## config.mk

```make
export PLATFORM = asap7
export DESIGN_NAME = rf_port_arbiter_flat
export DESIGN_NICKNAME = d
export VERILOG_FILES = /design/src/rtl/rf_port_arbiter_pkg.sv /design/src/rtl/rf_port_arbiter_if.sv /design/src/rtl/rf_scan_seq.sv /design/src/rtl/rf_port_arbiter.sv /design/src/flat_wrapper.sv
export SDC_FILE = /design/constraint.sdc
export NUM_CORES = 1
export LEC_CHECK = 0
export BUFFER_PORTS_ARGS = -buffer_cell BUFx2_ASAP7_75t_R
export CORE_MARGIN = 1
export CORE_UTILIZATION = 45
export CORNER = BC
export CTS_BUF_LIST = BUFx8_ASAP7_75t_R
export DETAILED_ROUTE_END_ITERATION = 6
export PLACE_DENSITY = 0.75
export SLEW_MARGIN = 10
export SYNTH_ARGS = -nofsm -noshare
export SYNTH_HDL_FRONTEND = slang
export SYNTH_SLANG_ARGS = --single-unit
export TNS_END_PERCENT = 100
```

## constraint.sdc

```tcl
# times in ps, capacitances in fF
create_clock -name clk -period 355 [get_ports clk]
set_input_delay 35.5 -clock clk [delete_from_list [all_inputs] [get_ports clk]]
set_output_delay 35.5 -clock clk [all_outputs]
set_load 1 [all_outputs]
```

## src/rtl/rf_port_arbiter_pkg.sv

```systemverilog
// Shared types and defaults for the register-file write-port arbiter and its scanner.
// Also holds the register-file geometry used by the RF itself.
package rf_port_arbiter_pkg;

  localparam int unsigned RF_AW = 5;
  localparam int unsigned RF_DW = 32;

  typedef enum logic [1:0] {
    S_OFF  = 2'd0,
    S_CAP  = 2'd1,
    S_WAIT = 2'd2
  } scan_state_e;

  typedef enum logic {
    REQ_CORE = 1'b0,
    REQ_DBG  = 1'b1
  } req_id_e;

  // Round-robin tie-break: the requester that did not win last time goes next.
  function automatic req_id_e other_req(input req_id_e id);
    return (id == REQ_CORE) ? REQ_DBG : REQ_CORE;
  endfunction

endpackage

```

## src/rtl/rf_port_arbiter_if.sv

```systemverilog
// Write-request bundle for the two RF write masters (core writeback and debug writer).
// Requesters drive valid/addr/data; the arbiter answers with a per-master ready.
interface rf_port_arbiter_if
  import rf_port_arbiter_pkg::*;
#(
  parameter int unsigned AW = RF_AW,
  parameter int unsigned DW = RF_DW
);

  logic          core_wr_valid;
  logic          core_wr_ready;
  logic [AW-1:0] core_wr_addr;
  logic [DW-1:0] core_wr_data;

  logic          dbg_wr_valid;
  logic          dbg_wr_ready;
  logic [AW-1:0] dbg_wr_addr;
  logic [DW-1:0] dbg_wr_data;

  modport master (
    output core_wr_valid, core_wr_addr, core_wr_data,
    output dbg_wr_valid,  dbg_wr_addr,  dbg_wr_data,
    input  core_wr_ready, dbg_wr_ready
  );

  modport slave (
    input  core_wr_valid, core_wr_addr, core_wr_data,
    input  dbg_wr_valid,  dbg_wr_addr,  dbg_wr_data,
    output core_wr_ready, dbg_wr_ready
  );

endinterface

```

## src/rtl/rf_scan_seq.sv

```systemverilog
// Debug register scanner: walks RF read port 1 and captures one register every SCAN_DIV cycles.
// SCAN_DIV must be at least 2 (one capture cycle plus at least one wait cycle).
module rf_scan_seq
  import rf_port_arbiter_pkg::*;
#(
  parameter int unsigned AW       = RF_AW,
  parameter int unsigned DW       = RF_DW,
  parameter int unsigned SCAN_DIV = 4
) (
  input  logic          clk,
  input  logic          rst,
  input  logic          dbg_mode,
  input  logic [DW-1:0] rf_rd,
  output scan_state_e   state,
  output logic [AW-1:0] ptr,
  output logic [AW-1:0] scan_addr,
  output logic [DW-1:0] scan_data,
  output logic          scan_valid
);

  localparam int unsigned DIV_W = (SCAN_DIV > 2) ? $clog2(SCAN_DIV - 1) : 1;
  localparam logic [DIV_W-1:0] DIV_LAST = DIV_W'(SCAN_DIV - 2);

  logic [DIV_W-1:0] div;

  // Capture FSM; leaving debug mode always parks in S_OFF and keeps the last capture visible.
  always_ff @(posedge clk or posedge rst) begin
    if (rst) begin
      state      <= S_OFF;
      ptr        <= '0;
      div        <= '0;
      scan_addr  <= '0;
      scan_data  <= '0;
      scan_valid <= 1'b0;
    end else begin
      scan_valid <= 1'b0;
      if (!dbg_mode) begin
        state <= S_OFF;
      end else begin
        case (state)
          S_OFF: begin
            state <= S_CAP;
            ptr   <= '0;
            div   <= '0;
          end
          S_CAP: begin
            scan_data  <= rf_rd;
            scan_addr  <= ptr;
            scan_valid <= 1'b1;
            ptr        <= ptr + AW'(1);
            div        <= '0;
            state      <= S_WAIT;
          end
          S_WAIT: begin
            div <= div + DIV_W'(1);
            if (div == DIV_LAST) begin
              state <= S_CAP;
            end
          end
          default: begin
            state <= S_OFF;
          end
        endcase
      end
    end
  end

endmodule

```

## src/rtl/rf_port_arbiter.sv

```systemverilog
// Round-robin arbiter for the single RF write port, plus debug-mode ownership of RF read port 1.
// Core writes are locked out in debug mode; a scanner streams register contents to the display.
module rf_port_arbiter
  import rf_port_arbiter_pkg::*;
#(
  parameter int unsigned AW       = RF_AW,
  parameter int unsigned DW       = RF_DW,
  parameter int unsigned SCAN_DIV = 4,
  parameter bit          ZERO_R0  = 1'b1
) (
  input  logic                 clk,
  input  logic                 rst,
  input  logic                 dbg_mode,
  rf_port_arbiter_if.slave     wr,
  input  logic [AW-1:0]        core_ra,
  output logic                 rf_we,
  output logic [AW-1:0]        rf_wa,
  output logic [DW-1:0]        rf_wd,
  output logic [AW-1:0]        rf_ra,
  input  logic [DW-1:0]        rf_rd,
  output logic [AW-1:0]        scan_addr,
  output logic [DW-1:0]        scan_data,
  output logic                 scan_valid
);

  req_id_e       last;
  logic          core_elig;
  logic          dbg_elig;
  logic          grant_core;
  logic          grant_dbg;
  logic          xfer;
  logic          drop_zero;
  logic [AW-1:0] sel_addr;
  logic [DW-1:0] sel_data;

  scan_state_e   scan_state;
  logic [AW-1:0] scan_ptr;

  // Grant selection; ready is purely combinational so a held request completes in the same cycle.
  always_comb begin
    core_elig  = wr.core_wr_valid && !dbg_mode;
    dbg_elig   = wr.dbg_wr_valid;
    grant_core = 1'b0;
    grant_dbg  = 1'b0;
    if (core_elig && dbg_elig) begin
      grant_core = (other_req(last) == REQ_CORE);
      grant_dbg  = !grant_core;
    end else begin
      grant_core = core_elig;
      grant_dbg  = dbg_elig;
    end
  end

  assign wr.core_wr_ready = grant_core;
  assign wr.dbg_wr_ready  = grant_dbg;

  assign xfer     = grant_core || grant_dbg;
  assign sel_addr = grant_dbg ? wr.dbg_wr_addr : wr.core_wr_addr;
  assign sel_data = grant_dbg ? wr.dbg_wr_data : wr.core_wr_data;
  // Writes to r0 still complete the handshake but never reach the RF.
  assign drop_zero = ZERO_R0 && (sel_addr == '0);

  always_ff @(posedge clk or posedge rst) begin
    if (rst) begin
      last  <= REQ_DBG;
      rf_we <= 1'b0;
      rf_wa <= '0;
      rf_wd <= '0;
    end else begin
      rf_we <= xfer && !drop_zero;
      if (xfer) begin
        last  <= grant_core ? REQ_CORE : REQ_DBG;
        rf_wa <= sel_addr;
        rf_wd <= sel_data;
      end
    end
  end

  rf_scan_seq #(
    .AW       (AW),
    .DW       (DW),
    .SCAN_DIV (SCAN_DIV)
  ) u_scan (
    .clk        (clk),
    .rst        (rst),
    .dbg_mode   (dbg_mode),
    .rf_rd      (rf_rd),
    .state      (scan_state),
    .ptr        (scan_ptr),
    .scan_addr  (scan_addr),
    .scan_data  (scan_data),
    .scan_valid (scan_valid)
  );

  assign rf_ra = (scan_state == S_OFF) ? core_ra : scan_ptr;

endmodule

```

## src/flat_wrapper.sv

```systemverilog
// flat-port wrapper written by rule: the top's interface ports become plain ports
module rf_port_arbiter_flat import rf_port_arbiter_pkg::*;
#(
  parameter int unsigned AW       = RF_AW,
  parameter int unsigned DW       = RF_DW,
  parameter int unsigned SCAN_DIV = 4,
  parameter bit          ZERO_R0  = 1'b1
)
  (clk, rst, dbg_mode, core_ra, rf_we, rf_wa, rf_wd, rf_ra, rf_rd, scan_addr, scan_data, scan_valid, wr_core_wr_valid, wr_core_wr_addr, wr_core_wr_data, wr_dbg_wr_valid, wr_dbg_wr_addr, wr_dbg_wr_data, wr_core_wr_ready, wr_dbg_wr_ready);
  rf_port_arbiter_if #(.AW(AW), .DW(DW)) wr_i ();
  input  logic clk;
  input  logic rst;
  input  logic dbg_mode;
  input  logic [AW-1:0] core_ra;
  output logic rf_we;
  output logic [AW-1:0] rf_wa;
  output logic [DW-1:0] rf_wd;
  output logic [AW-1:0] rf_ra;
  input  logic [DW-1:0] rf_rd;
  output logic [AW-1:0] scan_addr;
  output logic [DW-1:0] scan_data;
  output logic scan_valid;
  input wire logic [$bits(wr_i.core_wr_valid)-1:0] wr_core_wr_valid;
  input wire logic [$bits(wr_i.core_wr_addr)-1:0] wr_core_wr_addr;
  input wire logic [$bits(wr_i.core_wr_data)-1:0] wr_core_wr_data;
  input wire logic [$bits(wr_i.dbg_wr_valid)-1:0] wr_dbg_wr_valid;
  input wire logic [$bits(wr_i.dbg_wr_addr)-1:0] wr_dbg_wr_addr;
  input wire logic [$bits(wr_i.dbg_wr_data)-1:0] wr_dbg_wr_data;
  output wire logic [$bits(wr_i.core_wr_ready)-1:0] wr_core_wr_ready;
  output wire logic [$bits(wr_i.dbg_wr_ready)-1:0] wr_dbg_wr_ready;
  assign wr_i.core_wr_valid = wr_core_wr_valid;
  assign wr_i.core_wr_addr = wr_core_wr_addr;
  assign wr_i.core_wr_data = wr_core_wr_data;
  assign wr_i.dbg_wr_valid = wr_dbg_wr_valid;
  assign wr_i.dbg_wr_addr = wr_dbg_wr_addr;
  assign wr_i.dbg_wr_data = wr_dbg_wr_data;
  assign wr_core_wr_ready = wr_i.core_wr_ready;
  assign wr_dbg_wr_ready = wr_i.dbg_wr_ready;
  rf_port_arbiter #(.AW(AW), .DW(DW), .SCAN_DIV(SCAN_DIV), .ZERO_R0(ZERO_R0)) u_core (.clk(clk), .rst(rst), .dbg_mode(dbg_mode), .wr(wr_i), .core_ra(core_ra), .rf_we(rf_we), .rf_wa(rf_wa), .rf_wd(rf_wd), .rf_ra(rf_ra), .rf_rd(rf_rd), .scan_addr(scan_addr), .scan_data(scan_data), .scan_valid(scan_valid));
endmodule
```

; Word-level counts from Yosys, hierarchy flattened
; Cells that the tools add are included.
[word_totals]
regBits = 86
in_bits = 116
out_inout_bits = 83
wordCells = 44
[op_classes]
addsub = 2
n_eq_ne = 4
muxes = 14
n_reduce_logical = 14
[ops]
columns = operator, count
row1 = 32-bit 2-to-1 mux, 1
row2 = 5-bit 2-to-1 mux, 2
row3 = 5-bit one-hot mux with 2 select lines, 1
row4 = 1-bit 2-to-1 mux, 6
row5 = 2-bit one-hot mux with 3 select lines, 1
row6 = 2-bit AND reduction, 3
row7 = "5-bit by 1-bit adder with 5-bit output, second input constant", 1
row8 = 5-bit logical NOT, 1
row9 = "2-bit equality test, second input constant", 2
row10 = 2-bit 2-to-1 mux, 2
row11 = 2-bit one-hot mux with 2 select lines, 1
row12 = 2-bit nonzero test, 2
row13 = 1-bit logical AND, 3
row14 = "3-bit != test, second input constant", 1
row15 = "2-bit by 1-bit adder with 2-bit output, second input constant", 1
row16 = "2-bit by 1-bit equality test with 1-bit output, second input constant", 1
row17 = 1-bit logical NOT, 2
row18 = 2-bit logical NOT, 1
row19 = 2-bit OR reduction, 1
row20 = 1-bit logical OR, 1

; Depth between registers and ports, before layout
; Gate-level depths: netlist of the first run.
[logic_depth]
word_depth = 8
ltp_mapped = 9
mapped_depth_nobuf = 6

; By module
; A second synthesis of the first run with hierarchy kept.
[unflattened]
hier_cells = 437
hier_area_um2 = 63.642
[modules_own_cells]
columns = module, instances, cells_each, area_each_um2, seq_area_each_um2
row1 = rf_scan_seq, 1, 214, 31.974, 17.817
row2 = rf_port_arbiter, 1, 223, 31.668, 14.784

; Worst setup path after synthesis of the first run
; OpenSTA, ideal clock, no wires.
[synth_path]
path_type = input -> register
startpoint = input wr_dbg_wr_valid
endpoint = register u_core.rf_wd[1]
setup_time_ps = 14.9
arrival_ps = 159.7
required_time_ps = 340.1
path_slack_ps = 180.4
stages = 8
path_buffers = 3
cell_sequence = BUFx6f OA31x2 OR2x2 BUFx6f INVx8 BUFx6f AND2x2 AO221x1
[synth_via]
elab_chain_len = 3
word_cells_on_any_way = 5
cone_classes = 3 x mux / 2 x reduce/logical
[synth_lines]
columns = item, line
row1 = start: declaration, flat_wrapper.sv:26  ; input wire logic [$bits(wr_i.dbg_wr_valid)-1:0] wr_dbg_wr_valid;
row2 = 1-bit logical AND, rf_port_arbiter.sv:45  ; if (core_elig && dbg_elig) begin
row3 = 1-bit 2-to-1 mux (*), rf_port_arbiter.sv:45
row4 = via wr_dbg_wr_ready, flat_wrapper.sv:30  ; output wire logic [$bits(wr_i.dbg_wr_ready)-1:0] wr_dbg_wr_ready;
row5 = 32-bit 2-to-1 mux or 1-bit logical OR (tied branches), "rf_port_arbiter.sv:59, rf_port_arbiter.sv:57"
row6 = end signal: assignment, rf_port_arbiter.sv:74  ; rf_wd <= sel_data;
row7 = end: declaration, rf_port_arbiter.sv:18  ; output logic [DW-1:0] rf_wd,
; Mark *: on every way through the listed nets, which the timed path passes. The rest lies on a longest branch.
; A chain may end at the register's enable or synchronous reset.

; Worst setup path in the final report of the first run
[layout_path]
startpoint = input wr_dbg_wr_valid
endpoint = output wr_core_wr_ready
[layout_via]
elab_chain_len = 2
[layout_lines]
columns = item, line
row1 = 1-bit logical AND, rf_port_arbiter.sv:45
row2 = 1-bit 2-to-1 mux, rf_port_arbiter.sv:45
row3 = end: declaration, flat_wrapper.sv:29  ; output wire logic [$bits(wr_i.core_wr_ready)-1:0] wr_core_wr_ready;
; No other way between the ends.

==> results of run 1 <==
final cells by class:
type | count | area (um^2) | share of cell area (%)
repair buffers | 204 | 15.0 | 17.7
well taps | 86 | 2.51 | 2.95
multi-input cells | 234 | 24.9 | 29.3
inverters | 90 | 4.07 | 4.79
clock buffers | 9 | 1.57 | 1.86
clock inverters | 7 | 0.496 | 0.584
flip-flops and latches | 86 | 32.6 | 38.4
tie cells | 86 | 3.76 | 4.43
layout by cell type, fill, tap and decap left out, drive strengths merged:
cell         n
OR4          1
DFFASRHQN   86
OA211        1
TIEHI       86
OR5          3
AO32         6
AND3         9
OA31         5
OA21        46
NAND2       12
XNOR2        1
INV         97
OR2          1
OR3         36
AOI21        1
NOR2         1
AO21        20
OAI21        1
AND2        60
XOR2         1
AO31         1
AO221       27
AND4         1
BUF        213
registers in the layout, indices dropped and copies added, names as in the netlist, 2 cells and up:
signal,count
u_core.rf_wd,32
u_core.u_scan.scan_data,32
u_core.u_scan.scan_addr,5
u_core.rf_wa,5
u_core.u_scan.state,2
u_core.u_scan.div,2
u_core.u_scan.ptr,5
through the flow:
| step | hold WS (ps) | total power (uW) |
|---|---|---|
| 2_1_floorplan | 38.2 | 699 |
| 3_3_place_gp | 40.0 | 825 |
| 3_5_place_dp | 40.1 | 829 |
| 4_1_cts | 5.68 | 1080 |
| 5_1_grt | 4.35 | 1110 |
| 6_report | 6.06 | 1080 |
Yosys cell counts:
master,instances,share of area (%)
OA21x2_ASAP7_75t_R,46,7.3
AO31x2_ASAP7_75t_R,1,0.36
BUFx2_ASAP7_75t_R,22,2.5
INVx8_ASAP7_75t_R,1,0.23
XOR2x2_ASAP7_75t_R,1,0.25
OA31x2_ASAP7_75t_R,5,1.7
BUFx6f_ASAP7_75t_R,4,0.91
AND2x4_ASAP7_75t_R,14,3.2
OR3x1_ASAP7_75t_R,36,4.9
XNOR2x2_ASAP7_75t_R,1,0.25
BUFx12f_ASAP7_75t_R,2,0.82
AND4x1_ASAP7_75t_R,1,0.16
AO21x1_ASAP7_75t_R,20,2.7
AO32x1_ASAP7_75t_R,6,1.1
OR2x2_ASAP7_75t_R,1,0.14
AND2x2_ASAP7_75t_R,46,6.3
NAND2x1_ASAP7_75t_R,12,1.6
OR4x1_ASAP7_75t_R,1,0.16
OR5x1_ASAP7_75t_R,3,0.54
OAI21x1_ASAP7_75t_R,1,0.18
NOR2x1_ASAP7_75t_R,1,0.14
INVx2_ASAP7_75t_R,1,0.091
INVx1_ASAP7_75t_R,88,6.0
AO221x1_ASAP7_75t_R,27,6.1
TIEHIx1_ASAP7_75t_R,1,0.068
DFFASRHQNx1_ASAP7_75t_R,86,51
AOI21x1_ASAP7_75t_R,1,0.18
AND3x1_ASAP7_75t_R,9,1.2
OA211x2_ASAP7_75t_R,1,0.18
cell families (layout without fill, tap and decap cells):
| family | after synthesis | after routing |
|---|---|---|
| XOR/XNOR | 2 | 2 |
| AO/OA/AOI/OAI | 108 | 108 |
| flip-flops | 86 | 86 |
| AND/OR/NAND/NOR | 124 | 124 |
| buffers and inverters | 118 | 310 |
| other | 1 | 86 |
critical path, cell delays in order:
cell and delay (ps):
BUFx2_ASAP7_75t_R 40, OA31x2_ASAP7_75t_R 44, OR2x2_ASAP7_75t_R 44, INVx8_ASAP7_75t_R 28
BUFx2_ASAP7_75t_R 23
where the power goes:
group	leakage [uW]	internal, uW	switching (uW)
clock network	0.00170	124	132
logic	0.0289	200	173
registers	0.0101	420	28.5
total	0.0407	743	333
routing by layer:
metal | vias up | wire length (um) | track usage, %
M1 | 1898 | - | -
M2 | 2676 | 514 | 20.4
M3 | 449 | 645 | 17.1
M4 | 91 | 223 | 4.98
M5 | 0 | 73 | 3.41
M6 | 0 | 0 | 0
M7 | - | 0 | 0
path summary, 6_finish.rpt:
path	from	depth (start not counted)	slack, ps	end
max in group asynchronous	rst	3	256	u_core.u_scan.scan_valid$_DFF_PP0_
min reg2reg	u_core.u_scan.scan_addr[0]$_DFFE_PP0P_	1	40	u_core.u_scan.scan_addr[0]$_DFFE_PP0P_
min	wr_core_wr_data[31]	2	6	u_core.rf_wd[31]$_DFFE_PP0P_
min in group asynchronous	rst	2	15	u_core.u_scan.scan_data[0]$_DFFE_PP0P_
max	wr_dbg_wr_valid	5	80	wr_core_wr_ready
max reg2reg	u_core.u_scan.state[1]$_DFFE_PP0P_	5	120	u_core.u_scan.scan_data[6]$_DFFE_PP0P_
==> results.txt, run 1 <==
The count of clock tree sinks came out at 86. The routed design has around 1500 um of wire. 199 I/O pins were placed. The number of detailed-route iterations in the first pass came out at 4. The floorplan step defined a core boundary enclosing 138 um^2. The clock passes through at most 2 buffers. The placed cell count is 786. The total clock buffers created by CTS is 9.

The DRC marker count from the first detailed-route iteration is approximately 150. The worst setup path is launched from an input pin. The width of the chip is around 14 um. The count of input and output buffers came out at 198. After detailed routing, the number of remaining DRC violations is 0. STA classifies the critical path endpoint as an output port. Entering global routing, the biggest net connects 44 pins. The critical path is of the input pin to output port type. The final setup slack of the worst path came out at between 80 and 90 ps. Of all nets on the critical path, the largest fanout is 37.

After detailed placement, the total cell area comes to 82.8 um^2. The worst slew margin relative to its limit came out at 61.4%. The count of endpoints failing hold in the final timing report is 0.

The ratio of cells with drive above 1 in the final layout is 47.2%. The average detailed-routed wire length per instance is 1.82 um. The count of instances resized after the clock tree is built is 0. At the end of routability-driven placement, the weighted congestion stood at 0.565. For the worst setup path, the data required time is 320 ps. The first global-routing pass estimated 2350 um of wire. The simple logic cell fraction of the synthesized area came out at 18.3%. Using the TritonRoute via totals, the vias-per-cell ratio works out to 6.38. The via count of the first global-routing pass is 4919. The area overhead of the layout relative to synthesis is 32.1%. The max-slew violation total from the final report came out at 0. The worst-case clock skew came out at ~2.6 ps. The final critical path takes up 77.4% of the cycle.

The synthesized design contains 86 register bits. The die is ~14 um tall. After Yosys synthesis, XOR and XNOR cells account for less than 1% of the synthesized area. The combined area of all synthesized cells is 64.3 um^2. For this block, the via count after detailed routing is 5114. The worst setup timing slack at the placement stage came out at roughly 83 ps.

The layout has 719 filler cells. The maximum VDD drop is 4.19 mV. After legalization and detailed placement, the total HPWL measured approximately 1100 um. The number of buffers inserted to repair setup after CTS came out at 0. The starting utilization of the core area is 46.6%. The total routing resource utilization after global routing came out at 9.24%. The number of levels the H-tree was split into came out at 3. TritonCTS built the clock tree. The diode insertion count for antenna repair is 0.

The tightest min-delay check is of the input pin to flip-flop type. By area, the combinational part of the netlist is dominated by compound AO/OA/AOI/OAI gates. The count of standard-cell rows is between 40 and 50. The detail route stage leaves a number of antenna-violating nets equal to 0. The instance count of the mapped netlist came out at 439.

The endpoint arrival time on the critical path is 239 ps. The fraction of the yosys area taken by sequential cells came out at 50.7%. The utilization of the core after routing came out at around three fifths. After clock tree synthesis, the clock-pin slew on the worst setup and hold paths is 14 ps.

Summed over all cells, the static leakage comes to 0.0407 uW. The overflow left after global routing is 0. Power spread over the standard cell area amounts to 12700 mW/mm^2. The adder and majority gate portion of the synthesized area is 0%. Adding up every negative setup slack in the final design gives 0 ps. The pin slew with the least headroom to its limit came out at 123 ps. Setup repair after global routing left no endpoint under its margin. The net count of the finished layout is 827. The max-cap check violation count is 0.

The die footprint is 195 um^2. The fraction of the mapped netlist area in compound gates came out at 19.9%. The achievable frequency came out at 3.64 GHz. The number of synthesis warnings is 1. The count of hold buffers inserted by post-cts repair is 0. The worst path in the final design needs a cycle of ~270 ps, including I/O delays and setup. The flow ran to the end, and the final reports show no timing, DRC or antenna violations. The number of endpoints failing setup at the final stage is 0. The cell chosen for the clock root is BUFx8_ASAP7_75t_R. The finished cells cover ~85 um^2. The clock reaches the later pin of the worst-skew pair after 41 ps.

The count of cell types in the netlist is 29. The finished layout holds 802 standard cells, fillers aside. The post-synthesis average cell area came out at 0.146 um^2.
(Power assumes the default switching activity.)
==> inputs of run 2 (changes only) <==
==> constraint.sdc (replaced) <==
# times in ps, capacitances in fF
create_clock -name clk -period 260 [get_ports clk]
set_input_delay 26 -clock clk [delete_from_list [all_inputs] [get_ports clk]]
set_output_delay 26 -clock clk [all_outputs]
set_load 1 [all_outputs]
==> results.txt, run 2 (synthesized netlist as in run 1, its figures left out) <==
The run finished with clean final reports. After detailed routing, the average wire length per cell comes to 1.82 um. Buffers placed on the I/O ports in this run total 198. STA classifies the critical path startpoint as a flip-flop. For this configuration, the core starts out at a cell density of 46.6%.

The width of the chip is 14.0 um. The final setup slack of the worst path is about 22 ps. The sequential share of power came out at 41.4%. The uppermost signal routing layer after detailed routing is M5. The via count of the first global-routing pass came out at 4993.

The power per standard cell area is ~17000 mW/mm^2. The total clock buffers created by CTS came out at 9. In this run, placement finished with an instance count of 790. The max-cap check violation count is 0. Data arrives at the worst endpoint at 212 ps. The count of clock tree sinks came out at 86. In the detailed route, the total length drawn on M4 is 245 um.

After detailed routing, the number of remaining DRC violations is 0. For the finished layout, the period the worst path requires is 238 ps. The worst hold path belongs to the class input pin to async pin. The vias per cell came out at 6.29. The filler-free cell count of the finished design is 811. The DRC marker count from the first detailed-route iteration is 124. The number of endpoints failing setup at the final stage came out at 0.

The worst slew margin relative to its limit is roughly 60%. The worst setup timing slack at the placement stage is 65.9 ps. The portion of total power attributed to the clock network is 23.8%. The repair_antennas step left the layout with diodes totalling 0. The tree is rooted in a BUFx8_ASAP7_75t_R. The overflow left after global routing came out at 0. The routed length on M2 came out at 503 um. The clock passes through at most 2 buffers. The static leakage came out at 0.0413 uW.

The area overhead of the layout relative to synthesis came out at 33.2%. In the global route stage, overall resource usage came out at 9.35%. The portion of the clock cycle consumed by the worst path in the final layout is 91.7%. The count of endpoints failing hold in the final timing report came out at 0. The worst endpoint required time is 234 ps. In this run the remaining antenna-violating nets after routing total 0.

The worst setup path is captured at an output port. The final wirelength is 1480 um. The total core area is ~140 um^2. The largest net degree at the start of global routing is 44.

The cell-internal power came out at between 1000 and 1500 uW. The net switching power is 448 uW. The share of total power dissipated in combinational logic is 34.8%. The achievable frequency is 4.19 GHz.

The post-layout net count came out at 836. The final setup TNS is 0 ps. The max-slew violation total from the final report was 0. The maximum VDD drop came out at 5.99 mV.

Once the clock tree was built, the resizer swapped 0 gates to a different size. The clock-pin slew reported for the worst setup and hold paths after clock tree synthesis is 13 ps. The ratio of cells with drive above 1 in the final layout came out at 47.7%. The largest registers in the layout are u_core.rf_wd (32), u_core.u_scan.scan_data (32). Leaving out fill and tap cells, the most frequent cells in the layout are 203 x BUFx2_ASAP7_75t_R, 89 x INVx1_ASAP7_75t_R, 86 x DFFASRHQNx1_ASAP7_75t_R, 86 x TIEHIx1_ASAP7_75t_R. At the pin with the least slew margin, the transition time is 127 ps. The routed design uses approximately 640 um of M3 wire.

For this run, the share of the core covered by cells in the final layout is between 60% and 70%. The setup slack of the most critical reg-to-reg path came out at roughly 64 ps. The source-to-sink clock delay at the later pin of the worst-skew pair is 41 ps. The routed via count came out at 5101. Setup repair after global routing left no endpoint under its margin. The congestion estimate from routability-driven global placement came to 0.567. The worst setup path is of the flip-flop to output port kind. Leaving out fill and tap cells, the most frequent cell in the layout is BUFx2_ASAP7_75t_R. The worst-path maximum fanout came out at 43. The count of standard-cell rows is between 40 and 50. The count of hold buffers inserted by post-cts repair is 5. The die footprint is slightly below 200 um^2.

The share of total power consumed by net switching came out at a little under a third. The clock tree synthesis step divided the H-tree into 3 levels. The y dimension of the die is approximately 14 um. The first detailed-routing pass took 4 iterations.

The I/O pin count came out at 199. The clock tree from TritonCTS is built. The first-pass GRT wire length is between 2000 and 2500 um. The number of buffers inserted to repair setup after CTS came out at 0. The worst-case clock skew is 2.26 ps. Summed over all nets, the half-perimeter wirelength after detailed placement is 1120 um.
run 2: power by group through the flow:
stage                     logic, uW  registers (uW)  clock network [uW]
final                           514             611                 352
after floorplan                 335             619                   0
after detailed placement        514             621                   0
after global placement          510             619                   0
after CTS                       518             612                 357
after global routing            543             616                 371
run 2: cell type report:
class	instances	area (um^2)
clock buffers	10	1.75
flip-flops and latches	86	32.6
well taps	86	2.51
multi-input cells	234	24.9
tie cells	86	3.76
clock inverters	6	0.350
fillers	725	52.3
repair buffers	213	15.7
inverters	90	4.07
run 2: stage by stage:
step	instance area [um^2]	power, uW	hold slack [ps]
after detailed placement	83.2	1140	40.7
after CTS	85.6	1490	7.13
after global placement	83.2	1130	40.1
final	85.6	1480	7.52
after floorplan	68.0	954	28.9
after global routing	85.6	1530	7.12
run 2: metal layers:
layer | track usage, % | vias to the layer above
M2 | 19.9 | 2663
M1 | - | 1916
M7 | 0 | -
M4 | 5.70 | 91
M3 | 16.9 | 431
M5 | 4.05 | 0
M6 | 0 | 0
run 2: worst paths after layout:
check,startpoint,to,cells after the start
max reg2reg,u_core.u_scan.state[1]$_DFFE_PP0P_,u_core.u_scan.scan_addr[3]$_DFFE_PP0P_,7
max,u_core.u_scan.state[0]$_DFFE_PP0P_,rf_ra[4],5
min,rst,u_core.rf_wd[14]$_DFFE_PP0P_,2
max in group asynchronous,rst,u_core.u_scan.ptr[0]$_DFFE_PP0P_,3
min in group clk,dbg_mode,u_core.u_scan.state[0]$_DFFE_PP0P_,2
min reg2reg,u_core.u_scan.scan_addr[0]$_DFFE_PP0P_,u_core.u_scan.scan_addr[0]$_DFFE_PP0P_,1
run 2: critical path: stages (launching register included):
cell and delay (ps):
DFFASRHQNx1_ASAP7_75t_R 43, BUFx3_ASAP7_75t_R 42, NAND2x1_ASAP7_75t_R 38, NAND2x1_ASAP7_75t_R 15, OA21x2_ASAP7_75t_R 17, BUFx2_ASAP7_75t_R 13
